$ cat src/rtl/stopwatch_counter.sv
`default_nettype none
// ============================================================================
// Module   : stopwatch_counter
// Purpose  : Centisecond stopwatch (00.00-99.99 s) with debounced start/stop,
//            lap and clear buttons feeding the seven-segment display driver.
// Revision : 1.0 - initial release
// ============================================================================
module stopwatch_counter #(
    parameter int TICK_DIV        = 500000,
    parameter int DEBOUNCE_CYCLES = 1000000,
    parameter int MAX_COUNT       = 9999
) (
    input  logic        clk50m_i,
    input  logic        rst_i,
    input  logic        btn_start_stop_n_i,
    input  logic        btn_lap_n_i,
    input  logic        btn_clear_n_i,
    output logic [15:0] count_o,
    output logic        running_o,
    output logic        lap_o,
    output logic        overflow_o
);

    localparam int c_PRESC_W = (TICK_DIV > 2) ? $clog2(TICK_DIV) : 1;
    localparam int c_DEB_W   = (DEBOUNCE_CYCLES > 2) ? $clog2(DEBOUNCE_CYCLES) : 1;
    localparam logic [c_PRESC_W-1:0] c_PRESC_LAST = c_PRESC_W'(TICK_DIV - 1);
    localparam logic [c_DEB_W-1:0]   c_DEB_LAST   = c_DEB_W'(DEBOUNCE_CYCLES - 1);
    localparam logic [15:0]          c_MAX        = 16'(MAX_COUNT);
    localparam int c_BTN_SS  = 0;
    localparam int c_BTN_LAP = 1;
    localparam int c_BTN_CLR = 2;

    typedef enum logic [1:0] {
        ST_STOPPED = 2'd0,
        ST_RUNNING = 2'd1,
        ST_LAP     = 2'd2
    } state_t;

    logic [2:0] w_btn_raw;
    logic [2:0] w_press;

    assign w_btn_raw = {btn_clear_n_i, btn_lap_n_i, btn_start_stop_n_i};

    for (genvar gi = 0; gi < 3; gi++) begin : g_btn
        logic [1:0]         r_sync;
        logic [c_DEB_W-1:0] r_stab_cnt;
        logic               r_level;
        logic               r_press;

        // The press pulse is registered on the same edge the debounced level
        // falls, so it is high for exactly the following cycle.
        always_ff @(posedge clk50m_i) begin
            if (rst_i) begin
                r_sync     <= 2'b11;
                r_stab_cnt <= '0;
                r_level    <= 1'b1;
                r_press    <= 1'b0;
            end else begin
                r_sync  <= {r_sync[0], w_btn_raw[gi]};
                r_press <= 1'b0;
                if (r_sync[1] == r_level) begin
                    r_stab_cnt <= '0;
                end else if (r_stab_cnt == c_DEB_LAST) begin
                    r_stab_cnt <= '0;
                    r_level    <= r_sync[1];
                    r_press    <= r_level;
                end else begin
                    r_stab_cnt <= r_stab_cnt + 1'b1;
                end
            end
        end

        assign w_press[gi] = r_press;
    end

    state_t                 r_state, w_state_next;
    logic [15:0]            r_live, w_live_next;
    logic [15:0]            r_disp, w_disp_next;
    logic [c_PRESC_W-1:0]   r_presc, w_presc_next;
    logic                   r_ovf, w_ovf_next;
    logic                   w_active;
    logic                   w_tick;
    logic                   w_sat;

    assign w_active = (r_state != ST_STOPPED);
    assign w_tick   = w_active && (r_presc == c_PRESC_LAST);
    assign w_sat    = w_tick && (r_live >= c_MAX);

    always_ff @(posedge clk50m_i) begin
        if (rst_i) begin
            r_state <= ST_STOPPED;
            r_live  <= '0;
            r_disp  <= '0;
            r_presc <= '0;
            r_ovf   <= 1'b0;
        end else begin
            r_state <= w_state_next;
            r_live  <= w_live_next;
            r_disp  <= w_disp_next;
            r_presc <= w_presc_next;
            r_ovf   <= w_ovf_next;
        end
    end

    always_comb begin
        w_state_next = r_state;
        w_live_next  = r_live;
        w_presc_next = r_presc;
        w_ovf_next   = r_ovf;

        if (w_press[c_BTN_CLR]) begin
            w_state_next = ST_STOPPED;
            w_live_next  = '0;
            w_presc_next = '0;
            w_ovf_next   = 1'b0;
        end else begin
            if (w_active) begin
                w_presc_next = w_tick ? '0 : r_presc + 1'b1;
            end
            if (w_tick && !w_sat) begin
                w_live_next = r_live + 16'd1;
            end
            // Saturation forces STOPPED regardless of a coincident press.
            if (w_sat) begin
                w_ovf_next   = 1'b1;
                w_state_next = ST_STOPPED;
            end else if (w_press[c_BTN_SS]) begin
                if (r_state == ST_STOPPED) begin
                    w_state_next = r_ovf ? ST_STOPPED : ST_RUNNING;
                end else begin
                    w_state_next = ST_STOPPED;
                end
            end else if (w_press[c_BTN_LAP]) begin
                if (r_state == ST_RUNNING) begin
                    w_state_next = ST_LAP;
                end else if (r_state == ST_LAP) begin
                    w_state_next = ST_RUNNING;
                end
            end
        end

        w_disp_next = (w_state_next == ST_LAP) ? r_disp : w_live_next;
    end

    assign count_o    = r_disp;
    assign running_o  = (r_state != ST_STOPPED);
    assign lap_o      = (r_state == ST_LAP);
    assign overflow_o = r_ovf;

endmodule
`default_nettype wire

$ cat config.mk
export PLATFORM = ihp-sg13g2
export DESIGN_NAME = stopwatch_counter
export DESIGN_NICKNAME = d
export VERILOG_FILES = /design/src/rtl/stopwatch_counter.sv
export SDC_FILE = /design/constraint.sdc
export NUM_CORES = 1
export LEC_CHECK = 0
export ABC_AREA = 1
export BUFFER_PORTS_ARGS = -buffer_cell sg13g2_buf_2
export CAP_MARGIN = 20
export CELL_PAD_IN_SITES_DETAIL_PLACEMENT = 1
export CELL_PAD_IN_SITES_GLOBAL_PLACEMENT = 2
export CORE_MARGIN = 20
export CORE_UTILIZATION = 41
export CTS_CLUSTER_DIAMETER = 50
export DETAILED_ROUTE_END_ITERATION = 10
export PLACE_DENSITY = 0.84
export SLEW_MARGIN = 20
export SYNTH_ARGS = -nofsm -noshare
export SYNTH_HDL_FRONTEND = slang
export SYNTH_SLANG_ARGS = --single-unit
$ cat constraint.sdc
create_clock -name clk50m_i -period 1.9 [get_ports clk50m_i]
set_input_delay 0.475 -clock clk50m_i [delete_from_list [all_inputs] [get_ports clk50m_i]]
set_output_delay 0.475 -clock clk50m_i [all_outputs]
set_load 0.01 [all_outputs]
[Word level (Yosys, flattened, before mapping)]
Index checks and enable logic that the tools add are counted.
Word-level totals
  flip-flop bits (word level): 126
  input bits: 5
  output and inout bits: 19
Operators by class
  add/subtract/negate cells: 5
  $lt $le $gt $ge: 1
  equal/unequal tests: 10
  mux-type cells: 11
  bitwise gates (word level): 6
  reduce and logical (&&, ||, !) cells: 16
Operator list (number)
  adder 20 x 1 -> 20 bit (second input constant): 3
  == test 20 bit (second input constant): 3
  2-to-1 mux 16 bit: 2
  adder 19 x 1 -> 19 bit (second input constant): 1
  == test 19 bit (second input constant): 1
  2-to-1 mux 19 bit: 1
  OR reduction 3 bit: 6
  adder 16 x 1 -> 16 bit (second input constant): 1
  >= comparator 16 x 14 -> 1 bit (second input constant): 1
  2-to-1 mux 2 bit: 6
  NOT 1 bit: 6
  AND reduction 2 bit: 3
  == test 2 bit (second input constant): 2
  == test 1 bit: 3
  logical AND 1 bit: 3
  == test 2 x 1 -> 1 bit (second input constant): 1
  zero test 2 bit: 1
  2-to-1 mux 1 bit: 2
  nonzero test 2 bit: 1
  OR reduction 2 bit: 1
  zero test 1 bit: 1

[Depth between registers and ports, before layout]
Gate-level depths: netlist of run 1.
  depth after elaboration: 8
  gate-level depth with buffers: 17
  gate-level depth less buffers: 17

[Worst setup path after synthesis of run 1]
Ideal clock, no wire load.
  kind: reg-to-reg
  start point: register g_btn[0].r_stab_cnt[0]
  end point: register g_btn[0].r_stab_cnt[18]
  setup time: 0.118 ns
  arrival time: 1.435 ns
  setup slack: 0.347 ns
  cell stages (with the launch flop): 18
  path buffers: 0
  period minus slack after synthesis: 1.553 ns
  path through: dfrbpq_1 nand2_2 nor2b_2 nand2_2 nor2b_2 nand2_2 nor2b_2 nand2_2 nor2_2 nand3_1 nor2b_2 nand2_2 nor2b_2 nand2_2 nor3_2 and2_1 nor2_2 nor2b_2
Between the ends
  word-level cells in the longest chain between the ends: 2
Ends and longest elaborated chain
  start, declared: line 46  | logic [c_DEB_W-1:0] r_stab_cnt;
  start signal, assigned: line 68  | r_stab_cnt <= r_stab_cnt + 1'b1;
  branches (longest 2 deep; another with adder 20 x 1 -> 20 bit)
Parallel ways; which one is timed is not known.
A chain may end at the register's enable or synchronous reset.

[Worst setup path in the final report of run 1]
  start point: register g_btn[2].r_stab_cnt[1]
  end point: register g_btn[2].r_stab_cnt[18]
Between the ends
  word-level cells in the longest chain between the ends: 2
Ends and longest elaborated chain (line)
  start, declared: 46
  start signal, assigned: 68
  branches (longest 2 deep; another with adder 20 x 1 -> 20 bit)
Parallel ways; which one is timed is not known.

==> results.toml, run 1 <==
[status]
outcome = "finished, violations left"
violations = "fanout limit"

[global_routing]
grt_start_max_net_pins = 17
grt_pass1_wl_mm = 29.4
antenna_found_initial = 0
grt_overflow = 0
grt_pass1_vias = 4836
grtUsageTotal_pct = 6.23

[final_layout]
n_antenna_cell = 0
final_cell_mix = "132 x nor2_1, 126 x tiehi, 124 x dfrbpq_1"
nets = 905
final_area_um2 = 13600
synthToLayoutAreaGrowth_pct = 28.5
mostFrequentLayoutCell = "nor2_1"
drive_above_1_share_pct = 14.8
utilization_pct = 54.8

[power_and_ir_drop]
p_comb_share_pct = 1.0
clkPwrFrac_pct = 48.8
p_sw_share_pct = 14.7
p_leak_nw = 686
p_switching_mw = 1.05
seqPwrFrac_pct = 50.2
peakVddDrop_mv = 5.40
internal_power_mw = 6.09
power_density_nw_per_um2 = 524

[clock_network]
h-tree-depth = 5
cts_tree = "built"
numClockSinks = 126
holdBufCountCts = 0
cts_buffer_depth = 3
path_clk_slew_ns = 0.02
cts.root.buffer_cell = "buf_8"
cts_buffers = 49
clk_latency_ns = 0.37

[logic_synthesis]
synth_cell_types = 25
syn_area_per_cell_um2 = 16.0
syn_area_um2 = 10600
ys_ff_latch = 126
synth_top_cell_by_area = "dfrbpq_1"
synth_top_area_share_pct = 58.3
syn_inst = 661
synth-warning-count = 1
synth-seq-area-share_pct = 58.3
netlist_top_cells_area = "dfrbpq_1 58%, nor2_1 9.1%, nor3_1 7.5%, inv_1 4.5%, nand2_1 2.9%"

[die]
core_area_um2 = 24800
num_rows = 41
nWellTaps = 0
fp.dieH_um = 201
die_area_um2 = 40300
ios = 24
die_x_um = 201
initial_core_util_pct = 42.6

[worst_setup_path]
cp_slowest_cell = "nor4_2"
ff2ff_setup_slack_ns = 0.07
worst-path-max-fanout = 4
cpMostUsedCell = "nand2_2"
r2r-start = "g_btn[2].r_stab_cnt[1]"
path_class = "reg -> reg"
worstReg2RegEnd = "g_btn[2].r_stab_cnt[18]"
max_stage_delay_ns = 0.20
critPathArrivalTime_ns = 2.07
end_kind = "flop"
worst-r2r-cell-count = 13
cp_data_required_time_ns = 2.13
startpoint_type = "flop"
cp_cell_sequence = "nand2_2 > nor2b_2 > nand2_2 > nor2b_2 > nand2_2 > nor4_2 > nand2_2 > nor4_2 > nand2_2 > nor4_2 > and2_1 > nor2_1 > nor2_1"

[min_path]
worstHoldPathType = "reg -> reg"
min_delay_path_depth = 1
hold_end = "g_btn[0].r_sync[1]"
min_from = "g_btn[0].r_sync[0]"

[place]
dpl.hpwl_mm = 13.6
dpl_cell_area_um2 = 11800
port-buffer-count = 23
gp_congestion = 0.474

[drt]
ant_nets = 0
firstDrtPassIters = 4
drtIter0Drc = 197
vias = 4684
drt-total-wl_mm = 18.2
post-route-drc-count = 0
wl_per_cell_um = 20.2
vias_per_cell = 5.20

[timing]
rsz0062_at_grt = "true"
period_share_pct = 96.6
finalClockSkew_ns = 0.00462
relSlewSlack_pct = 90.2
setup_violations = 0
worst_slew_pin_slew_ns = 0.246
drv_fanout = 1
final-max-slew-violation-count = 0
hold_viol = 0
fmax_mhz = 545
hold_ws_ns = 0.262
finalCriticalPeriod_ns = 1.83

[flow_run]
drv_cap = 0
## repair_timing
action / 4_1_cts / 5_1_grt
setup buffers: 0 / 34
pin swaps: 0 / 21
setup endpoints to repair: 1 / 27
gates resized for setup: 1 / 10
## metrics by stage
stage	power (mW)	instances	setup slack [ns]	TNS, ns
finish	7.14	900	0.0654	0
global route	7.35	900	-0.0609	-0.151
CTS	7.18	866	0.0620	0
detailed placement	3.68	815	0.0446	0
global placement	3.67	815	0.173	0
floorplan	3.66	786	0.347	0
## sequential cells by signal (all words and copies together), names as in the netlist, 2 cells and up
signal,count
r_live,16
g_btn.r_sync,6
count_o,16
r_state,2
r_presc,19
g_btn.r_level,3
g_btn.r_press,3
g_btn.r_stab_cnt,60
## worst max-delay path by stage
stage,slack (ns),endpoint,startpoint
4_1_cts,0.06,g_btn[2].r_stab_cnt[19],g_btn[2].r_stab_cnt[0]
3_5_place_dp,0.04,g_btn[2].r_stab_cnt[18],g_btn[2].r_stab_cnt[0]
6_report,0.07,g_btn[2].r_stab_cnt[18],g_btn[2].r_stab_cnt[1]
5_1_grt,-0.06,g_btn[2].r_stab_cnt[18],g_btn[2].r_stab_cnt[2]
2_1_floorplan,0.35,g_btn[0].r_stab_cnt[18],g_btn[0].r_stab_cnt[0]
3_3_place_gp,0.17,g_btn[2].r_stab_cnt[18],g_btn[2].r_stab_cnt[0]
## power by group through the flow
stage               Sequential (mW)  Clock, mW  Combinational [mW]
floorplan                      3.61          0              0.0487
global placement               3.61          0              0.0629
detailed placement             3.61          0              0.0639
CTS                            3.58       3.54              0.0643
global route                   3.58       3.68              0.0802
finish                         3.59       3.48              0.0686
## layout make-up
cell class	instances	area, µm²
tie cells	126	914
inverters	88	481
repair buffers	76	651
flip-flops and latches	126	6180
multi-input cells	433	3870
clock inverters	2	10.9
fillers	1683	11200
clock buffers	49	1500
## cell families (layout without fill, tap and decap cells)
logic type	after synthesis	after routing	synth area share [%]
flops	126	126	58.3
simple gates	380	380	31.6
buf+inv	101	215	5.43
other cells	1	126	0.0685
compound gates	52	52	4.45
xor+xnor	1	1	0.137
## layer usage
| layer | up-vias | track usage (%) | wire length, µm |
|---|---|---|---|
| Metal1 | 2606 | - | - |
| Metal2 | 2044 | 17.0 | 11300 |
| Metal3 | 34 | 8.87 | 6780 |
| Metal4 | 0 | 0 | 167 |
| Metal5 | - | 0 | 0 |
## synthesized netlist by cell type (all sizes together)
library cell and count:
a21oi 27, and2 7, and3 1, buf 13, dfrbpq 126, inv 88
nand2 59, nand2b 11, nand3 25, nand3b 1, nand4 9, nor2 139
nor2b 21, nor3 95, nor4 11, o21ai 25, or4 1, tiehi 1
xnor2 1
## worst max-delay path: cells and delay by family, from the launching register on
family,cells,cell delay [ns]
simple gates,13,1.51
flops,1,0.19
Power figures use the tool's default switching activity.
==> run 2, diff against run 1 <==
Settings changed: ABC_AREA 1 to not set, CORE_UTILIZATION 41 to 43, PLACE_DENSITY 0.84 to 0.85.
==> run 2 against run 1 <==
Net effect:
- synthesized cell count decreased by 6.4%
- via count decreased by 7.0%
- die area increased by 0.52%
- critical endpoint is now count_o[9]
- largest power group unchanged
- highest routed layer unchanged
- sequential share of layout area increased by 0.058 points
- sequential power about the same
- synthesized area increased by 5.6%
- the flow still finishes with violations (fanout limit)
- first-iteration DRC count decreased by 31%
- clock power about the same
==> results.toml, run 2 <==
[status]
outcome = "finished, violations left"
violations = "fanout limit"

[logic_synthesis]
yosys-top-cells-count = "126 x dfrbpq_1, 107 x nor2_1, 48 x xor2_1, 42 x xnor2_1, 41 x nand2_1"
syn_inst = 619
synth_flop_cell = "dfrbpq_1"
synth-simple-area-share_pct = 25.3
syn_area_per_cell_um2 = 18.1
ys_ff_latch = 126
syn_area_um2 = 11200
synth_comb_area_leader = "simple AND/OR/NAND/NOR gates"
synth_top_area_share_pct = 55.2
synth_xor_area_share_pct = 11.7
synth-warning-count = 1
synth_cell_types = 32
synth.most_common_cell = "dfrbpq_1"
netlist_top_cells_area = "dfrbpq_1 55%, nor2_1 6.9%, xor2_1 6.2%, xnor2_1 5.5%, nand2_1 2.7%"
synth-seq-area-share_pct = 55.2
synth.area.mux_share_pct = 0.325
synth_top_cell_by_area = "dfrbpq_1"
synth_compound_area_share_pct = 2.69

[place]
dpl.hpwl_mm = 12.8
gp_congestion = 0.473
dpl_cell_area_um2 = 12100
port-buffer-count = 23

[drt]
drt-total-wl_mm = 17.8
post-route-drc-count = 0
vias_per_cell = 5.40
vias = 4355
ant_nets = 0
wl_per_cell_um = 22.1
firstDrtPassIters = 4
drtIter0Drc = 135

[power_and_ir_drop]
internal_power_mw = 6.09
p_total_mw = 7.15
p_comb_share_pct = 1.0
power_density_nw_per_um2 = 526
peakVddDrop_mv = 15.7
p_sw_share_pct = 14.7
p_switching_mw = 1.05
clkPwrFrac_pct = 48.8
p_leak_nw = 707
seqPwrFrac_pct = 50.2

[timing]
rsz0062_at_grt = "false"
final-max-slew-violation-count = 0
finalCriticalPeriod_ns = 1.65
hold_viol = 0
relSlewSlack_pct = 88.3
fmax_mhz = 608
drv_fanout = 1
period_share_pct = 86.6
setup_violations = 0
fin_setup_tns_ns = 0
worst_slew_pin_slew_ns = 0.292
finalClockSkew_ns = 0.0168
hold_ws_ns = 0.277

[global_routing]
metal2_usage_pct = 16.5
grt_overflow = 0
grt_pass1_wl_mm = 29.9
antenna_found_initial = 0
busiest_layer = "Metal2"
grt_start_max_net_pins = 17
grtUsageTotal_pct = 6.33
grt_pass1_vias = 4832
use_metal3_pct = 9.57
use_metal4_pct = 0

[die]
ios = 24
num_rows = 41
initial_core_util_pct = 44.9
core_area_um2 = 24900
die_x_um = 201
die_area_um2 = 40500
fp.dieH_um = 201
nWellTaps = 0

[final_layout]
synthToLayoutAreaGrowth_pct = 21.5
fillers = 1622
n_antenna_cell = 0
utilization_pct = 54.5
final_area_um2 = 13600
drive_above_1_share_pct = 10.2
biggestRegsByFlops = "g_btn.r_stab_cnt x60, r_presc x19"
final_cell_mix = "126 x dfrbpq_1, 126 x tiehi, 107 x nor2_1"
largest_register = "g_btn.r_stab_cnt"
nets = 811
largest_reg_flops = 60

[worst_setup_path]
worst-path-max-fanout = 8
end_kind = "flop"
critPathArrivalTime_ns = 1.89
startpoint_type = "flop"
cp_data_required_time_ns = 2.15
max_stage_delay_ns = 0.24
cp_slowest_cell = "nand4_1"
cp_cell_sequence = "nor2b_1 > nand4_1 > nor3_2 > buf_1 > buf_1 > nand4_1 > xor2_1 > o21ai_1"
path_class = "reg -> reg"

[clock_network]
clk_latency_ns = 0.38
cts_buffers = 49
cts_setup_buffers = 0
holdBufCountCts = 0
cts_tree = "built"
h-tree-depth = 5
cts_buffer_depth = 3
cts_resized = 0
path_clk_slew_ns = 0.02
numClockSinks = 126
cts.root.buffer_cell = "buf_8"

[flow_run]
drv_cap = 0

[min_path]
worstHoldPathType = "in -> reg"
run 2: cell types whose count changed in the layout (fill, tap and decap cells not counted), moves of 13 or more:
cell / delta
a21oi_1: -18
and4_1: +13
buf_1: -24
inv_1: -63
nand2_2: -20
nand3b_1: +14
nand4_1: +17
nor2_1: -25
nor3_1: -81
or2_1: +15
xnor2_1: +41
xor2_1: +48
run 2: worst max-delay path: cells and delay by family, from the launching register on:
family	cells	cell delay [ns]
xor gates and xnor gates	1	0.14
DFF	1	0.23
AOI/OAI and AO/OA	1	0.09
buffers and inverters	2	0.35
and+or+nand+nor	4	0.71
run 2: logic make-up (layout without fill, tap and decap cells):
group	Yosys count	in the layout
flops	126	126
xor+xnor	90	90
mux	2	2
buf+inv	60	122
compound gates	31	31
simple gates	309	309
other cells	1	126
run 2: layout make-up:
class,instances,area (µm²),area share (%)
multi-input combinational,432,4470,32.9
timing repair buffer,47,383,2.82
clock inverter,2,10.9,0.0801
sequential,126,6170,45.4
clock buffer,49,1500,11.1
inverter,24,131,0.962
tie,126,914,6.73
run 2: per-stage QoR:
| step | std cells | worst slack (ns) |
|---|---|---|
| after floorplan | 744 | 0.618 |
| after global routing | 806 | 0.127 |
| after CTS | 806 | 0.248 |
| after detailed placement | 755 | 0.280 |
| final | 806 | 0.255 |
| after global placement | 755 | 0.308 |
run 2: power by group through the flow:
stage	combinational [mW]	sequential, mW	clock, mW
after detailed placement	0.0687	3.61	0
after floorplan	0.0557	3.61	0
after CTS	0.0691	3.59	3.54
after global placement	0.0674	3.61	0
final	0.0737	3.59	3.49
after global routing	0.0865	3.58	3.68
run 2: worst paths after layout:
check	depth (start not counted)	slack [ns]	startpoint	endpoint
worst max-delay path	8	0.25	r_presc[8]	count_o[9]
worst min-delay path	2	0.28	btn_clear_n_i	g_btn[2].r_sync[0]
worst max register to register	8	0.25	r_presc[8]	count_o[9]
worst min register to register	1	0.28	r_live[15]	r_live[15]
run 2: metal layers:
| layer | wire length, µm | part of all wire (%) |
|---|---|---|
| Metal4 | 137 | 0.77 |
| Metal3 | 7320 | 41 |
| Metal2 | 10300 | 58 |
| Metal5 | 0 | 0 |
